### config.mk
export PLATFORM = asap7
export DESIGN_NAME = ahb_decoder_mux_flat
export DESIGN_NICKNAME = d
export VERILOG_FILES = /design/src/rtl/ahb_pkg.sv /design/src/rtl/ahb_decoder_mux_if.sv /design/src/rtl/ahb_default_slave.sv /design/src/rtl/ahb_decoder_mux.sv /design/src/flat_wrapper.sv
export SDC_FILE = /design/constraint.sdc
export NUM_CORES = 1
export LEC_CHECK = 0
export ABC_AREA = 1
export BUFFER_PORTS_ARGS = -buffer_cell BUFx4_ASAP7_75t_R
export CORE_ASPECT_RATIO = 1.75
export CORE_MARGIN = 0.75
export CORE_UTILIZATION = 34
export CORNER = BC
export CTS_CLUSTER_DIAMETER = 15
export DETAILED_ROUTE_END_ITERATION = 6
export PLACE_DENSITY_LB_ADDON = 0.08
export SETUP_SLACK_MARGIN = 40.0
export SLEW_MARGIN = 40
export SYNTH_ARGS = -nofsm -noshare
export SYNTH_HDL_FRONTEND = slang
export SYNTH_SLANG_ARGS = --single-unit
### constraint.sdc
# times in ps, capacitances in fF
create_clock -name HCLK -period 200 [get_ports HCLK]
set_clock_uncertainty 20 [all_clocks]
set_input_delay 30 -clock HCLK [delete_from_list [all_inputs] [get_ports HCLK]]
set_output_delay 30 -clock HCLK [all_outputs]
set_load 5 [all_outputs]
### src/rtl/ahb_pkg.sv
// Shared definitions for the AHB-Lite decoder/mux stage.
//   - HTRANS and HRESP encodings
//   - default slave region map (inclusive start/end per slave)
//   - slave count and the data-phase index reserved for the default slave
//   - default-slave FSM state type
package ahb_pkg;

    localparam logic [1:0] HTRANS_IDLE   = 2'b00;
    localparam logic [1:0] HTRANS_BUSY   = 2'b01;
    localparam logic [1:0] HTRANS_NONSEQ = 2'b10;
    localparam logic [1:0] HTRANS_SEQ    = 2'b11;

    localparam logic HRESP_OKAY  = 1'b0;
    localparam logic HRESP_ERROR = 1'b1;

    localparam logic [31:0] S1_START_DEF = 32'h0000_0000;
    localparam logic [31:0] S1_END_DEF   = 32'h00FF_FFFF;
    localparam logic [31:0] S2_START_DEF = 32'h0100_0000;
    localparam logic [31:0] S2_END_DEF   = 32'h01FF_FFFF;
    localparam logic [31:0] S3_START_DEF = 32'h0200_0000;
    localparam logic [31:0] S3_END_DEF   = 32'h02FF_FFFF;
    localparam logic [31:0] S4_START_DEF = 32'h0300_0000;
    localparam logic [31:0] S4_END_DEF   = 32'h03FF_FFFF;

    localparam int unsigned NUM_SLAVES = 4;
    localparam logic [2:0]  DFLT_IDX   = 3'd4;

    typedef enum logic [1:0] {
        DS_IDLE = 2'd0,
        DS_ERR1 = 2'd1,
        DS_ERR2 = 2'd2
    } ds_state_e;

    // True for transfer types that require a slave response (NONSEQ/SEQ).
    function automatic logic trans_active(input logic [1:0] htrans);
        logic act;
        unique case (htrans)
            HTRANS_IDLE, HTRANS_BUSY: act = 1'b0;
            HTRANS_NONSEQ, HTRANS_SEQ: act = 1'b1;
            default: act = 1'b0;
        endcase
        return act;
    endfunction

endpackage

### src/rtl/ahb_decoder_mux_if.sv
// Bus bundle between the master/slaves and the decoder/mux stage.
//   HADDR, HTRANS        : master address phase
//   HSEL                 : one-hot slave select (address phase)
//   HRDATA_S, HREADYOUT_S, HRESP_S : per-slave data-phase responses, slave i at slice i
//   HRDATA, HREADY, HRESP: muxed response to the master (HREADY also goes to all slaves)
// Modport 'slave' is the interconnect view; 'master' is the view of the surrounding bus
// agents (master plus slaves) that drive requests and responses into it.
interface ahb_decoder_mux_if #(
    parameter int unsigned ADDR_W = 32,
    parameter int unsigned DATA_W = 32
);

    logic [ADDR_W-1:0]   HADDR;
    logic [1:0]          HTRANS;
    logic [3:0]          HSEL;
    logic [4*DATA_W-1:0] HRDATA_S;
    logic [3:0]          HREADYOUT_S;
    logic [3:0]          HRESP_S;
    logic [DATA_W-1:0]   HRDATA;
    logic                HREADY;
    logic                HRESP;

    modport slave (
        input  HADDR, HTRANS, HRDATA_S, HREADYOUT_S, HRESP_S,
        output HSEL, HRDATA, HREADY, HRESP
    );

    modport master (
        output HADDR, HTRANS, HRDATA_S, HREADYOUT_S, HRESP_S,
        input  HSEL, HRDATA, HREADY, HRESP
    );

endinterface

### src/rtl/ahb_default_slave.sv
// Built-in default slave for unmapped addresses: answers NONSEQ/SEQ with the two-cycle
// AHB ERROR response and IDLE/BUSY with a zero-wait OKAY. Outputs are registered.
//   HCLK, HRESETn : clock, asynchronous active-low reset
//   HSEL          : address phase decodes to no mapped slave
//   HREADY        : bus-level ready (transfer acceptance)
//   HTRANS        : address-phase transfer type
//   HREADYOUT     : default-slave ready
//   HRESP         : default-slave response
module ahb_default_slave
    import ahb_pkg::*;
(
    input  logic       HCLK,
    input  logic       HRESETn,
    input  logic       HSEL,
    input  logic       HREADY,
    input  logic [1:0] HTRANS,
    output logic       HREADYOUT,
    output logic       HRESP
);

    ds_state_e state;

    always_ff @(posedge HCLK or negedge HRESETn) begin
        if (!HRESETn) begin
            state     <= DS_IDLE;
            HREADYOUT <= 1'b1;
            HRESP     <= HRESP_OKAY;
        end else begin
            unique case (state)
                // ERR2 completes the previous error and can accept a new one in the same cycle.
                DS_IDLE, DS_ERR2: begin
                    if (HREADY && HSEL && trans_active(HTRANS)) begin
                        state     <= DS_ERR1;
                        HREADYOUT <= 1'b0;
                        HRESP     <= HRESP_ERROR;
                    end else begin
                        state     <= DS_IDLE;
                        HREADYOUT <= 1'b1;
                        HRESP     <= HRESP_OKAY;
                    end
                end
                DS_ERR1: begin
                    state     <= DS_ERR2;
                    HREADYOUT <= 1'b1;
                    HRESP     <= HRESP_ERROR;
                end
                default: begin
                    state     <= DS_IDLE;
                    HREADYOUT <= 1'b1;
                    HRESP     <= HRESP_OKAY;
                end
            endcase
        end
    end

endmodule

### src/rtl/ahb_decoder_mux.sv
// AHB-Lite decoder and response multiplexer for one master and four slaves.
// Decodes HADDR to a one-hot HSEL, registers the selection for the data phase and
// returns the selected slave's HRDATA/HREADYOUT/HRESP; unmapped addresses are served
// by the built-in default slave.
//   HCLK, HRESETn : clock, asynchronous active-low reset
//   bus           : bus bundle (slave modport), see ahb_decoder_mux_if
module ahb_decoder_mux
    import ahb_pkg::*;
#(
    parameter int unsigned       ADDR_W   = 32,
    parameter int unsigned       DATA_W   = 32,
    parameter logic [ADDR_W-1:0] S1_START = S1_START_DEF,
    parameter logic [ADDR_W-1:0] S1_END   = S1_END_DEF,
    parameter logic [ADDR_W-1:0] S2_START = S2_START_DEF,
    parameter logic [ADDR_W-1:0] S2_END   = S2_END_DEF,
    parameter logic [ADDR_W-1:0] S3_START = S3_START_DEF,
    parameter logic [ADDR_W-1:0] S3_END   = S3_END_DEF,
    parameter logic [ADDR_W-1:0] S4_START = S4_START_DEF,
    parameter logic [ADDR_W-1:0] S4_END   = S4_END_DEF
) (
    input logic               HCLK,
    input logic               HRESETn,
    ahb_decoder_mux_if.slave  bus
);

    localparam logic [ADDR_W-1:0] REG_START [NUM_SLAVES] = '{S1_START, S2_START, S3_START,
                                                             S4_START};
    localparam logic [ADDR_W-1:0] REG_END   [NUM_SLAVES] = '{S1_END, S2_END, S3_END, S4_END};

    logic [NUM_SLAVES-1:0] hsel;
    logic [2:0]            dec_idx;
    logic                  dflt_sel;
    logic [2:0]            dp_sel;
    logic                  ds_ready;
    logic                  ds_resp;

    // Inclusive range test as one unsigned compare: addr - start wraps above the span
    // when addr < start, so no separate lower-bound check is needed.
    always_comb begin
        hsel    = '0;
        dec_idx = DFLT_IDX;
        for (int i = 0; i < NUM_SLAVES; i++) begin
            if ((bus.HADDR - REG_START[i]) <= (REG_END[i] - REG_START[i])) begin
                hsel[i] = 1'b1;
                dec_idx = 3'(i);
            end
        end
    end

    assign dflt_sel = (dec_idx == DFLT_IDX);
    assign bus.HSEL = hsel;

    always_ff @(posedge HCLK or negedge HRESETn) begin
        if (!HRESETn) begin
            dp_sel <= DFLT_IDX;
        end else if (bus.HREADY) begin
            dp_sel <= dec_idx;
        end
    end

    ahb_default_slave u_default_slave (
        .HCLK      (HCLK),
        .HRESETn   (HRESETn),
        .HSEL      (dflt_sel),
        .HREADY    (bus.HREADY),
        .HTRANS    (bus.HTRANS),
        .HREADYOUT (ds_ready),
        .HRESP     (ds_resp)
    );

    // Default slave drives the response unless dp_sel names a mapped slave.
    always_comb begin
        bus.HRDATA = '0;
        bus.HREADY = ds_ready;
        bus.HRESP  = ds_resp;
        for (int i = 0; i < NUM_SLAVES; i++) begin
            if (dp_sel == 3'(i)) begin
                bus.HRDATA = bus.HRDATA_S[i*DATA_W +: DATA_W];
                bus.HREADY = bus.HREADYOUT_S[i];
                bus.HRESP  = bus.HRESP_S[i];
            end
        end
    end

endmodule

### src/flat_wrapper.sv
// flat-port wrapper written by rule: the top's interface ports become plain ports
module ahb_decoder_mux_flat import ahb_pkg::*;
#(
    parameter int unsigned       ADDR_W   = 32,
    parameter int unsigned       DATA_W   = 32,
    parameter logic [ADDR_W-1:0] S1_START = S1_START_DEF,
    parameter logic [ADDR_W-1:0] S1_END   = S1_END_DEF,
    parameter logic [ADDR_W-1:0] S2_START = S2_START_DEF,
    parameter logic [ADDR_W-1:0] S2_END   = S2_END_DEF,
    parameter logic [ADDR_W-1:0] S3_START = S3_START_DEF,
    parameter logic [ADDR_W-1:0] S3_END   = S3_END_DEF,
    parameter logic [ADDR_W-1:0] S4_START = S4_START_DEF,
    parameter logic [ADDR_W-1:0] S4_END   = S4_END_DEF
)
  (HCLK, HRESETn, bus_HADDR, bus_HTRANS, bus_HRDATA_S, bus_HREADYOUT_S, bus_HRESP_S, bus_HSEL, bus_HRDATA, bus_HREADY, bus_HRESP);
  ahb_decoder_mux_if #(.ADDR_W(ADDR_W), .DATA_W(DATA_W)) bus_i ();
  input logic HCLK;
  input logic HRESETn;
  input wire logic [$bits(bus_i.HADDR)-1:0] bus_HADDR;
  input wire logic [$bits(bus_i.HTRANS)-1:0] bus_HTRANS;
  input wire logic [$bits(bus_i.HRDATA_S)-1:0] bus_HRDATA_S;
  input wire logic [$bits(bus_i.HREADYOUT_S)-1:0] bus_HREADYOUT_S;
  input wire logic [$bits(bus_i.HRESP_S)-1:0] bus_HRESP_S;
  output wire logic [$bits(bus_i.HSEL)-1:0] bus_HSEL;
  output wire logic [$bits(bus_i.HRDATA)-1:0] bus_HRDATA;
  output wire logic [$bits(bus_i.HREADY)-1:0] bus_HREADY;
  output wire logic [$bits(bus_i.HRESP)-1:0] bus_HRESP;
  assign bus_i.HADDR = bus_HADDR;
  assign bus_i.HTRANS = bus_HTRANS;
  assign bus_i.HRDATA_S = bus_HRDATA_S;
  assign bus_i.HREADYOUT_S = bus_HREADYOUT_S;
  assign bus_i.HRESP_S = bus_HRESP_S;
  assign bus_HSEL = bus_i.HSEL;
  assign bus_HRDATA = bus_i.HRDATA;
  assign bus_HREADY = bus_i.HREADY;
  assign bus_HRESP = bus_i.HRESP;
  ahb_decoder_mux #(.ADDR_W(ADDR_W), .DATA_W(DATA_W), .S1_START(S1_START), .S1_END(S1_END), .S2_START(S2_START), .S2_END(S2_END), .S3_START(S3_START), .S3_END(S3_END), .S4_START(S4_START), .S4_END(S4_END)) u_core (.HCLK(HCLK), .HRESETn(HRESETn), .bus(bus_i));
endmodule
==> impl_metrics.toml, run 1 <==
[run_status]
status = "complete, but fails checks"
violations = "negative setup slack"

[detailed_routing]
wl_per_cell_um = 1.93
drt_iter0_drc = 23
vias = 3456
firstDrtPassIters = 4
drtAntennaViolNets = 0
drc = 0
viasPerCell = 5.98
wirelength_um = 1110

[cts]
cts_buffers = 3
htree_levels = 1
root_buffer = "BUFx4"
cts.path.max_buffers = 2
cts_num_sinks = 7
cts_tree = "built"
cts.reportedPaths.clkPinSlew_ps = 9
insertion_delay_ps = 34

[setup_path]
crit_required_ps = 150
cp-start-kind = "flop"
cp-end-kind = "primary output"
crit_fanout = 13
crit_type = "flop to primary output"
crit_arrival_ps = 215

[timing]
hold_violations = 0
worst_pin_slew_ps = 33.9
finalCritPeriodShare = 1.32
max_freq_mhz = 3780
slew_viol_final = 0
rsz0062_at_grt = "yes"
fin_ws_ps = -64.7
relSlewSlack = 0.894
setup_viol = 40
final.min_clock_period_ps = 265

[cells_and_area]
final_layout_size_suffix_gt1_frac = 0.752
final_core_util = 0.823
fin_area_um2 = 58.0
nets = 669
n_antenna_cell = 0
area_growth_syn_to_layout_pct = 136
instances_no_fill = 578
fillCellCount = 311

[pwr]
power_switching_mw = 0.476
p_clk_frac = 0.052
p_per_area_nw_per_um2 = 20300
ir_worst_vdd_mv = 5.00
total_power_mw = 1.18
p_int_mw = 0.701
p_comb_frac = 0.875
pwr-share-seq = 0.073
p_sw_frac = 0.405
p_leak_nw = 47.4

[floorplan]
initial_core_util = 0.349
die_w_um = 7.93
floorplan.rows = 41
ios = 210
fp.dieH_um = 12.8
coreArea_um2 = 70.5
dieArea_um2 = 101

[grt]
use_m2 = 0.218
grt_use_m3 = 0.276
top_usage_layer = "M3"
grt_max_degree = 18
grt.overflow.total = 0
grt_pass1_wl_um = 1620
grt_usage = 0.128
grt_pass1_vias = 3502
use_m4 = 0.0624

[yosys]
async_flop_share = 1.00
synth_seq_area_share = 0.108
syn_inst = 244
ys_top_cells_by_area = "AND2x2, AO32x1, AO21x1"
synth_top_area_cell = "AND2x2"
synth_cell_types = 26
netlist_area_um2 = 24.6
synth.ff_latch_count = 7
synth_common_cells = "AND2x2, AO21x1, AO32x1, OR2x2, NAND2x1"
yosysWarnings = 1
synth_top_area_share = 0.149
yosysMostFrequentCell = "AND2x2"
synth_ff_type = "DFFASRHQNx1"
syn_avg_cell_area_um2 = 0.101

[placement]
port-buffer-count = 208
gp_congestion = 0.571
place_ws_ps = -26.0
hpwl_um = 852
placed_area_um2 = 50.7
placed_cells = 552

[hold_path]
hold_class = "primary input to flop"

[job]
drv_cap = 0
-- layer usage --
layer / routed length, µm / vias up
M1: - / 1350
M3: 549 / 315
M4: 159 / 122
M7: 0 / -
M2: 297 / 1669
M6: 0 / 0
M5: 106 / 0
-- placed cells by master, fill, tap and decap left out, drive strengths merged, types with 3 or more instances in the layout --
master / instances
BUF: 262
AND2: 42
AO21: 33
AO32: 31
OR2: 31
NAND2: 20
INV: 19
NOR2: 14
AND3: 10
OAI21: 8
DFFASRHQN: 7
TIEHI: 7
AOI21: 5
NAND3: 3
-- stage by stage --
| stage | setup TNS [ps] | hold slack, ps |
|---|---|---|
| after floorplan | -420 | -15.8 |
| after global placement | -776 | 13.4 |
| after detailed placement | -901 | 13.6 |
| after CTS | -2024 | 4.73 |
| after global routing | -2346 | 5.41 |
| final | -2138 | 5.07 |
-- path summary, 6_finish.rpt --
path                                               endpoint  slack, ps                       startpoint  cells past startpoint
hold / removal             u_core.u_default_slave.HREADYOUT          5                    bus_HTRANS[1]                      4
setup reg to reg           u_core.u_default_slave.HREADYOUT        -27                 u_core.dp_sel[2]                     11
max in group asynchronous                  u_core.dp_sel[2]        127                          HRESETn                      4
min in group asynchronous   u_core.u_default_slave.state[1]         12                          HRESETn                      4
setup / recovery                              bus_HRDATA[1]        -65                 u_core.dp_sel[2]                      8
hold reg to reg             u_core.u_default_slave.state[1]         28  u_core.u_default_slave.state[1]                      2
-- layout make-up --
cell class | instances | area (µm²) | share of cell area
clock buffers | 4 | 0.379 | 0.00653
multi-input cells | 201 | 22.1 | 0.381
tie cells | 7 | 0.306 | 0.00528
well taps | 82 | 2.39 | 0.0412
inverters | 19 | 1.08 | 0.0186
repair buffers | 258 | 29.1 | 0.501
flip-flops and latches | 7 | 2.65 | 0.0457
-- registers in the layout, summed over array words and instances (netlist names) --
signal,flops
u_core.dp_sel,3
u_core.u_default_slave.state,2
u_core.u_default_slave.HREADYOUT,1
u_core.u_default_slave.HRESP,1
-- power groups by stage --
stage	sequential, mW	combinational (mW)	clock (mW)
floorplan	0.0887	0.525	0
detailed placement	0.0885	0.856	0
finish	0.0860	1.03	0.0615
global placement	0.0877	0.850	0
global route	0.0868	1.06	0.0641
CTS	0.0857	0.978	0.0614
-- worst max-delay path, cell delays in order, from the launching register on --
cell and delay, ps:
DFFASRHQNx1 42, BUFx3 18, NAND2x2 13, NOR2x2 16, BUFx6f 18, AND2x2 17, AO21x1 15, OR2x2 16
BUFx4 21
-- kinds of logic (layout without fill, tap and decap cells) --
logic type                count (synthesis)  count (layout)  synth area share
AOI/OAI and AO/OA                        78              78             0.334
and+or+nand+nor                         122             122             0.461
DFF                                       7               7             0.108
other                                     1               7           0.00178
buffers and inverters                    35             281            0.0895
xor gates and xnor gates                  1               1           0.00652
-- what timing repair did --
action,4_1_cts,5_1_grt
hold buffers,3,0
gates cloned,4,1
pin swaps,33,13
setup endpoints to repair,44,44
resized for setup,132,26
setup buffers,10,4
hold endpoints to repair,7,0
No activity file was read; power rests on OpenSTA's default activity.
==> run 2: changes to the inputs <==
--- a/config.mk
+++ b/config.mk
@@ -9,7 +9,7 @@
 export BUFFER_PORTS_ARGS = -buffer_cell BUFx4_ASAP7_75t_R
 export CORE_ASPECT_RATIO = 1.75
 export CORE_MARGIN = 0.75
-export CORE_UTILIZATION = 34
+export CORE_UTILIZATION = 30
 export CORNER = BC
 export CTS_CLUSTER_DIAMETER = 15
 export DETAILED_ROUTE_END_ITERATION = 6
==> impl_metrics.toml, run 2 (same netlist as run 1, synthesis figures left out) <==
[cells_and_area]
final_core_util = 0.721
fillCellCount = 427
regArea_um2 = 2.65
layout_common_cells = "BUFx4, BUFx6f, AO21x1"
final_common_cell = "BUFx4"
largest_register_ffs = 3
top_regs = "u_core.dp_sel x3, u_core.u_default_slave.state x2"
n_antenna_cell = 0
fin_area_um2 = 58.3
largest-register = "u_core.dp_sel"
final_layout_size_suffix_gt1_frac = 0.751
multiInputGateArea_um2 = 21.8
nets = 666
area_growth_syn_to_layout_pct = 137

[detailed_routing]
vias = 3322
drc = 0
firstDrtPassIters = 4
wirelength_um = 1030
wl_per_cell_um = 1.77
viasPerCell = 5.72
drtAntennaViolNets = 0
drt_iter0_drc = 41

[pwr]
p_leak_nw = 48.0
ir_worst_vdd_mv = 5.26
p_int_mw = 0.719
power_switching_mw = 0.478
p_per_area_nw_per_um2 = 20500
p_comb_frac = 0.877
total_power_mw = 1.20
p_clk_frac = 0.051
p_sw_frac = 0.399
pwr-share-seq = 0.072

[cts]
cts.path.max_buffers = 2
cts_num_sinks = 7
insertion_delay_ps = 34
root_buffer = "BUFx4"
cts.reportedPaths.clkPinSlew_ps = 9
htree_levels = 1
cts_tree = "built"
cts_buffers = 3

[setup_path]
crit_required_ps = 150
cp-start-kind = "flop"
crit_type = "flop to primary output"
reg2reg_depth = 11
crit_arrival_ps = 206
cp-end-kind = "primary output"
crit_path_start = "u_core.dp_sel[2]"
r2r-start = "u_core.dp_sel[2]"
crit_fanout = 17

[hold_path]
hold_class = "primary input to flop"
holdCritStartpoint = "bus_HTRANS[1]"
whs_path_depth = 4

[timing]
max_freq_mhz = 3910
final.min_clock_period_ps = 256
relSlewSlack = 0.891
hold_violations = 0
worst_pin_slew_ps = 34.9
setup_viol = 40
finalSetupTns_ps = -2016
fin_ws_ps = -55.9
rsz0062_at_grt = "yes"
finalCritPeriodShare = 1.28
slew_viol_final = 0

[floorplan]
coreArea_um2 = 80.8
initial_core_util = 0.304
die_w_um = 8.35
dieArea_um2 = 113
floorplan.rows = 44
fp.dieH_um = 13.5
ios = 210

[job]
drv_cap = 0

[grt]
top_usage_layer = "M3"
grt_pass1_wl_um = 1580
grt_pass1_vias = 3504
grt.overflow.total = 0
grt_use_m3 = 0.236
grt_usage = 0.111
use_m2 = 0.181
grt_max_degree = 19
use_m4 = 0.0537

[run_status]
status = "complete, but fails checks"
violations = "negative setup slack"

[placement]
port-buffer-count = 208
place_ws_ps = -25.5
gp_congestion = 0.594
hpwl_um = 850
placed_area_um2 = 50.9
[run 2: changes by cell type in the layout (fill, tap and decap cells not counted), moves of 2 or more]
cell	before	now
BUFx3	30	26
BUFx12f	5	8
BUFx2	6	4
BUFx4	151	149
BUFx6f	52	54
[run 2: path summary, 6_finish.rpt]
check                                                    to  slack [ps]
hold / removal             u_core.u_default_slave.HREADYOUT           5
setup / recovery                             bus_HRDATA[27]         -56
min in group asynchronous   u_core.u_default_slave.state[1]          11
max in group asynchronous                  u_core.dp_sel[2]         128
setup reg to reg           u_core.u_default_slave.HREADYOUT         -36
hold reg to reg             u_core.u_default_slave.state[1]          21
[run 2: stage by stage]
stage,cells,hold WS [ps]
finish,581,4.98
global route,581,5.16
CTS,576,4.85
detailed placement,559,14.3
global placement,559,13.7
floorplan,250,-15.8
[run 2: cell type report]
class / instances / area share
Timing Repair Buffer: 255 / 0.506
Tap cell: 88 / 0.0440
Clock buffer: 4 / 0.00650
Sequential cell: 7 / 0.0455
Multi-Input combinational cell: 201 / 0.374
Inverter: 19 / 0.0193
Tie cell: 7 / 0.00525
[run 2: power by group through the flow]
stage / clock network [mW] / registers [mW] / logic (mW)
floorplan: 0 / 0.0887 / 0.525
global placement: 0 / 0.0934 / 0.856
detailed placement: 0 / 0.0938 / 0.861
CTS: 0.0613 / 0.0867 / 1.01
global route: 0.0634 / 0.0875 / 1.08
finish: 0.0607 / 0.0865 / 1.05
[run 2: routing by layer]
metal  part of all wire  wire (µm)
M5                 0.12        120
M7                    0          0
M6                    0          0
M2                 0.27        277
M4                 0.14        140
M3                 0.48        490
[run 2: timing repair]
action                     4_1_cts  5_1_grt
resized for setup              152       14
hold endpoints to repair         7        0
setup buffers                    8        5
setup endpoints to repair       44       44
cloned                           2        0
hold buffers                     3        0
pin swaps                       28       17
[run 2: worst max-delay path: stages (launching register included)]
cell,delay (ps)
DFFASRHQNx1,48
BUFx3,20
BUFx6f,12
AND3x4,23
BUFx12f,16
AO21x1,17
OR2x2,17
BUFx6f,14
==> run 3: changes to the inputs <==
--- a/config.mk
+++ b/config.mk
@@ -13,9 +13,11 @@
 export CORNER = BC
 export CTS_CLUSTER_DIAMETER = 15
 export DETAILED_ROUTE_END_ITERATION = 6
+export GPL_TIMING_DRIVEN = 0
 export PLACE_DENSITY_LB_ADDON = 0.08
 export SETUP_SLACK_MARGIN = 40.0
 export SLEW_MARGIN = 40
 export SYNTH_ARGS = -nofsm -noshare
 export SYNTH_HDL_FRONTEND = slang
 export SYNTH_SLANG_ARGS = --single-unit
+export TNS_END_PERCENT = 100
==> impl_metrics.toml, run 3 (same netlist as run 1, synthesis figures left out) <==
[hold_path]
hold_class = "primary input to flop"

[grt]
grt.overflow.total = 0
grt_max_degree = 11
grt_pass1_vias = 3714
grt_pass1_wl_um = 1710
grt_usage = 0.122

[cells_and_area]
fillCellCount = 436
largest-register = "u_core.dp_sel"
n_antenna_cell = 0
layout_common_cells = "BUFx4, BUFx6f, AO21x1"
final_layout_size_suffix_gt1_frac = 0.757
fin_area_um2 = 60.0
final_common_cell = "BUFx4"
top_regs = "u_core.dp_sel x3, u_core.u_default_slave.state x2"
largest_register_ffs = 3
nets = 679
area_growth_syn_to_layout_pct = 144

[setup_path]
r2r-start = "u_core.dp_sel[0]"
reg2reg_to = "u_core.u_default_slave.HREADYOUT"
cp-end-kind = "primary output"
crit_path_start = "u_core.dp_sel[0]"
crit_required_ps = 150
crit_type = "flop to primary output"
crit_fanout = 5
cp-start-kind = "flop"
crit_arrival_ps = 213
rrSetupSlack_ps = -17
endpoint = "bus_HRDATA[6]"
reg2reg_depth = 10

[pwr]
ir_worst_vdd_mv = 4.32
p_leak_nw = 49.8
total_power_mw = 1.22
p_per_area_nw_per_um2 = 20400

[timing]
slew_viol_final = 0
worst_pin_slew_ps = 35.4
max_freq_mhz = 3800
final.min_clock_period_ps = 263
hold_violations = 0
rsz0062_at_grt = "yes"
hold_slack_ps = 4.23
fin_ws_ps = -62.8
finalCritPeriodShare = 1.31
relSlewSlack = 0.889
setup_viol = 40

[detailed_routing]
viasPerCell = 5.77
vias = 3425
wl_per_cell_um = 1.88
drt_iter0_drc = 14
drc = 0
firstDrtPassIters = 3
wirelength_um = 1120
drtAntennaViolNets = 0

[floorplan]
coreArea_um2 = 80.8
initial_core_util = 0.304
floorplan.rows = 44
ios = 210
die_w_um = 8.35
fp.dieH_um = 13.5
dieArea_um2 = 113

[placement]
hpwl_um = 856
gp_congestion = 0.591
port-buffer-count = 208
placed_area_um2 = 49.4

[run_status]
status = "complete, but fails checks"
violations = "negative setup slack"

[cts]
cts_buffers = 3
htree_levels = 1
cts.path.max_buffers = 2
cts_num_sinks = 7
cts.reportedPaths.clkPinSlew_ps = 9
root_buffer = "BUFx4"
cts_tree = "built"
insertion_delay_ps = 34

[job]
drv_cap = 0
-- run 3: power breakdown --
group	total (mW)	switching, mW	leakage, nW	internal (mW)
logic	1.08	0.468	48.7	0.608
registers	0.0868	0.0122	0.796	0.0745
clock network	0.0618	0.0198	0.272	0.0419
total	1.22	0.500	49.8	0.725
-- run 3: how the worst min path moves through the flow --
stage	startpoint	to	slack (ps)	cells past startpoint
after floorplan	HRESETn	u_core.dp_sel[2]	-16	0
after global placement	HRESETn	u_core.u_default_slave.state[0]	14	1
after detailed placement	HRESETn	u_core.u_default_slave.state[0]	14	1
after CTS	bus_HTRANS[1]	u_core.u_default_slave.HREADYOUT	4	4
after global routing	bus_HTRANS[1]	u_core.u_default_slave.HREADYOUT	5	4
final	bus_HTRANS[1]	u_core.u_default_slave.HREADYOUT	4	4
-- run 3: final cells by class --
type,count,area [µm²],area share
multi-input combinational,204,22.8,0.380
timing repair buffer,249,28.1,0.469
tie,7,0.306,0.00510
clock buffer,4,0.379,0.00632
inverter,19,1.15,0.0192
tap,88,2.57,0.0427
buffer,16,2.06,0.0342
sequential,7,2.65,0.0442
-- run 3: repair_timing --
action | CTS | global route
setup buffers | 25 | 3
hold endpoints to repair | 7 | 0
endpoints found under the setup margin | 44 | 44
cloned | 11 | 2
pin swaps | 62 | 22
hold buffers | 3 | 0
resized for setup | 190 | 19
-- run 3: critical path, cell delays in order, from the launching register on --
cell	delay [ps]
DFFASRHQNx1	49
NAND2x2	21
NOR2x2	13
BUFx6f	16
BUFx6f	15
AND2x2	15
AO21x1	15
OR2x2	17
BUFx6f	14
-- run 3: layer usage --
metal	up-vias	wire length [µm]	GRT usage	part of all wire
M1	1375	-	-	-
M5	0	120	0.0675	0.11
M4	120	140	0.0500	0.13
M6	0	0	0	0
M3	274	571	0.276	0.51
M7	-	0	0	0
M2	1656	286	0.192	0.26
-- run 3: per-stage QoR --
| stage | TNS, ps | cells | utilization | worst slack (ps) |
|---|---|---|---|---|
| floorplan | -420 | 250 | - | -14.8 |
| global placement | -1345 | 546 | 0.611 | -40.9 |
| detailed placement | -1385 | 546 | 0.611 | -42.3 |
| CTS | -1997 | 589 | 0.727 | -60.4 |
| global route | -2289 | 594 | 0.743 | -67.5 |
| finish | -2081 | 594 | 0.743 | -62.8 |
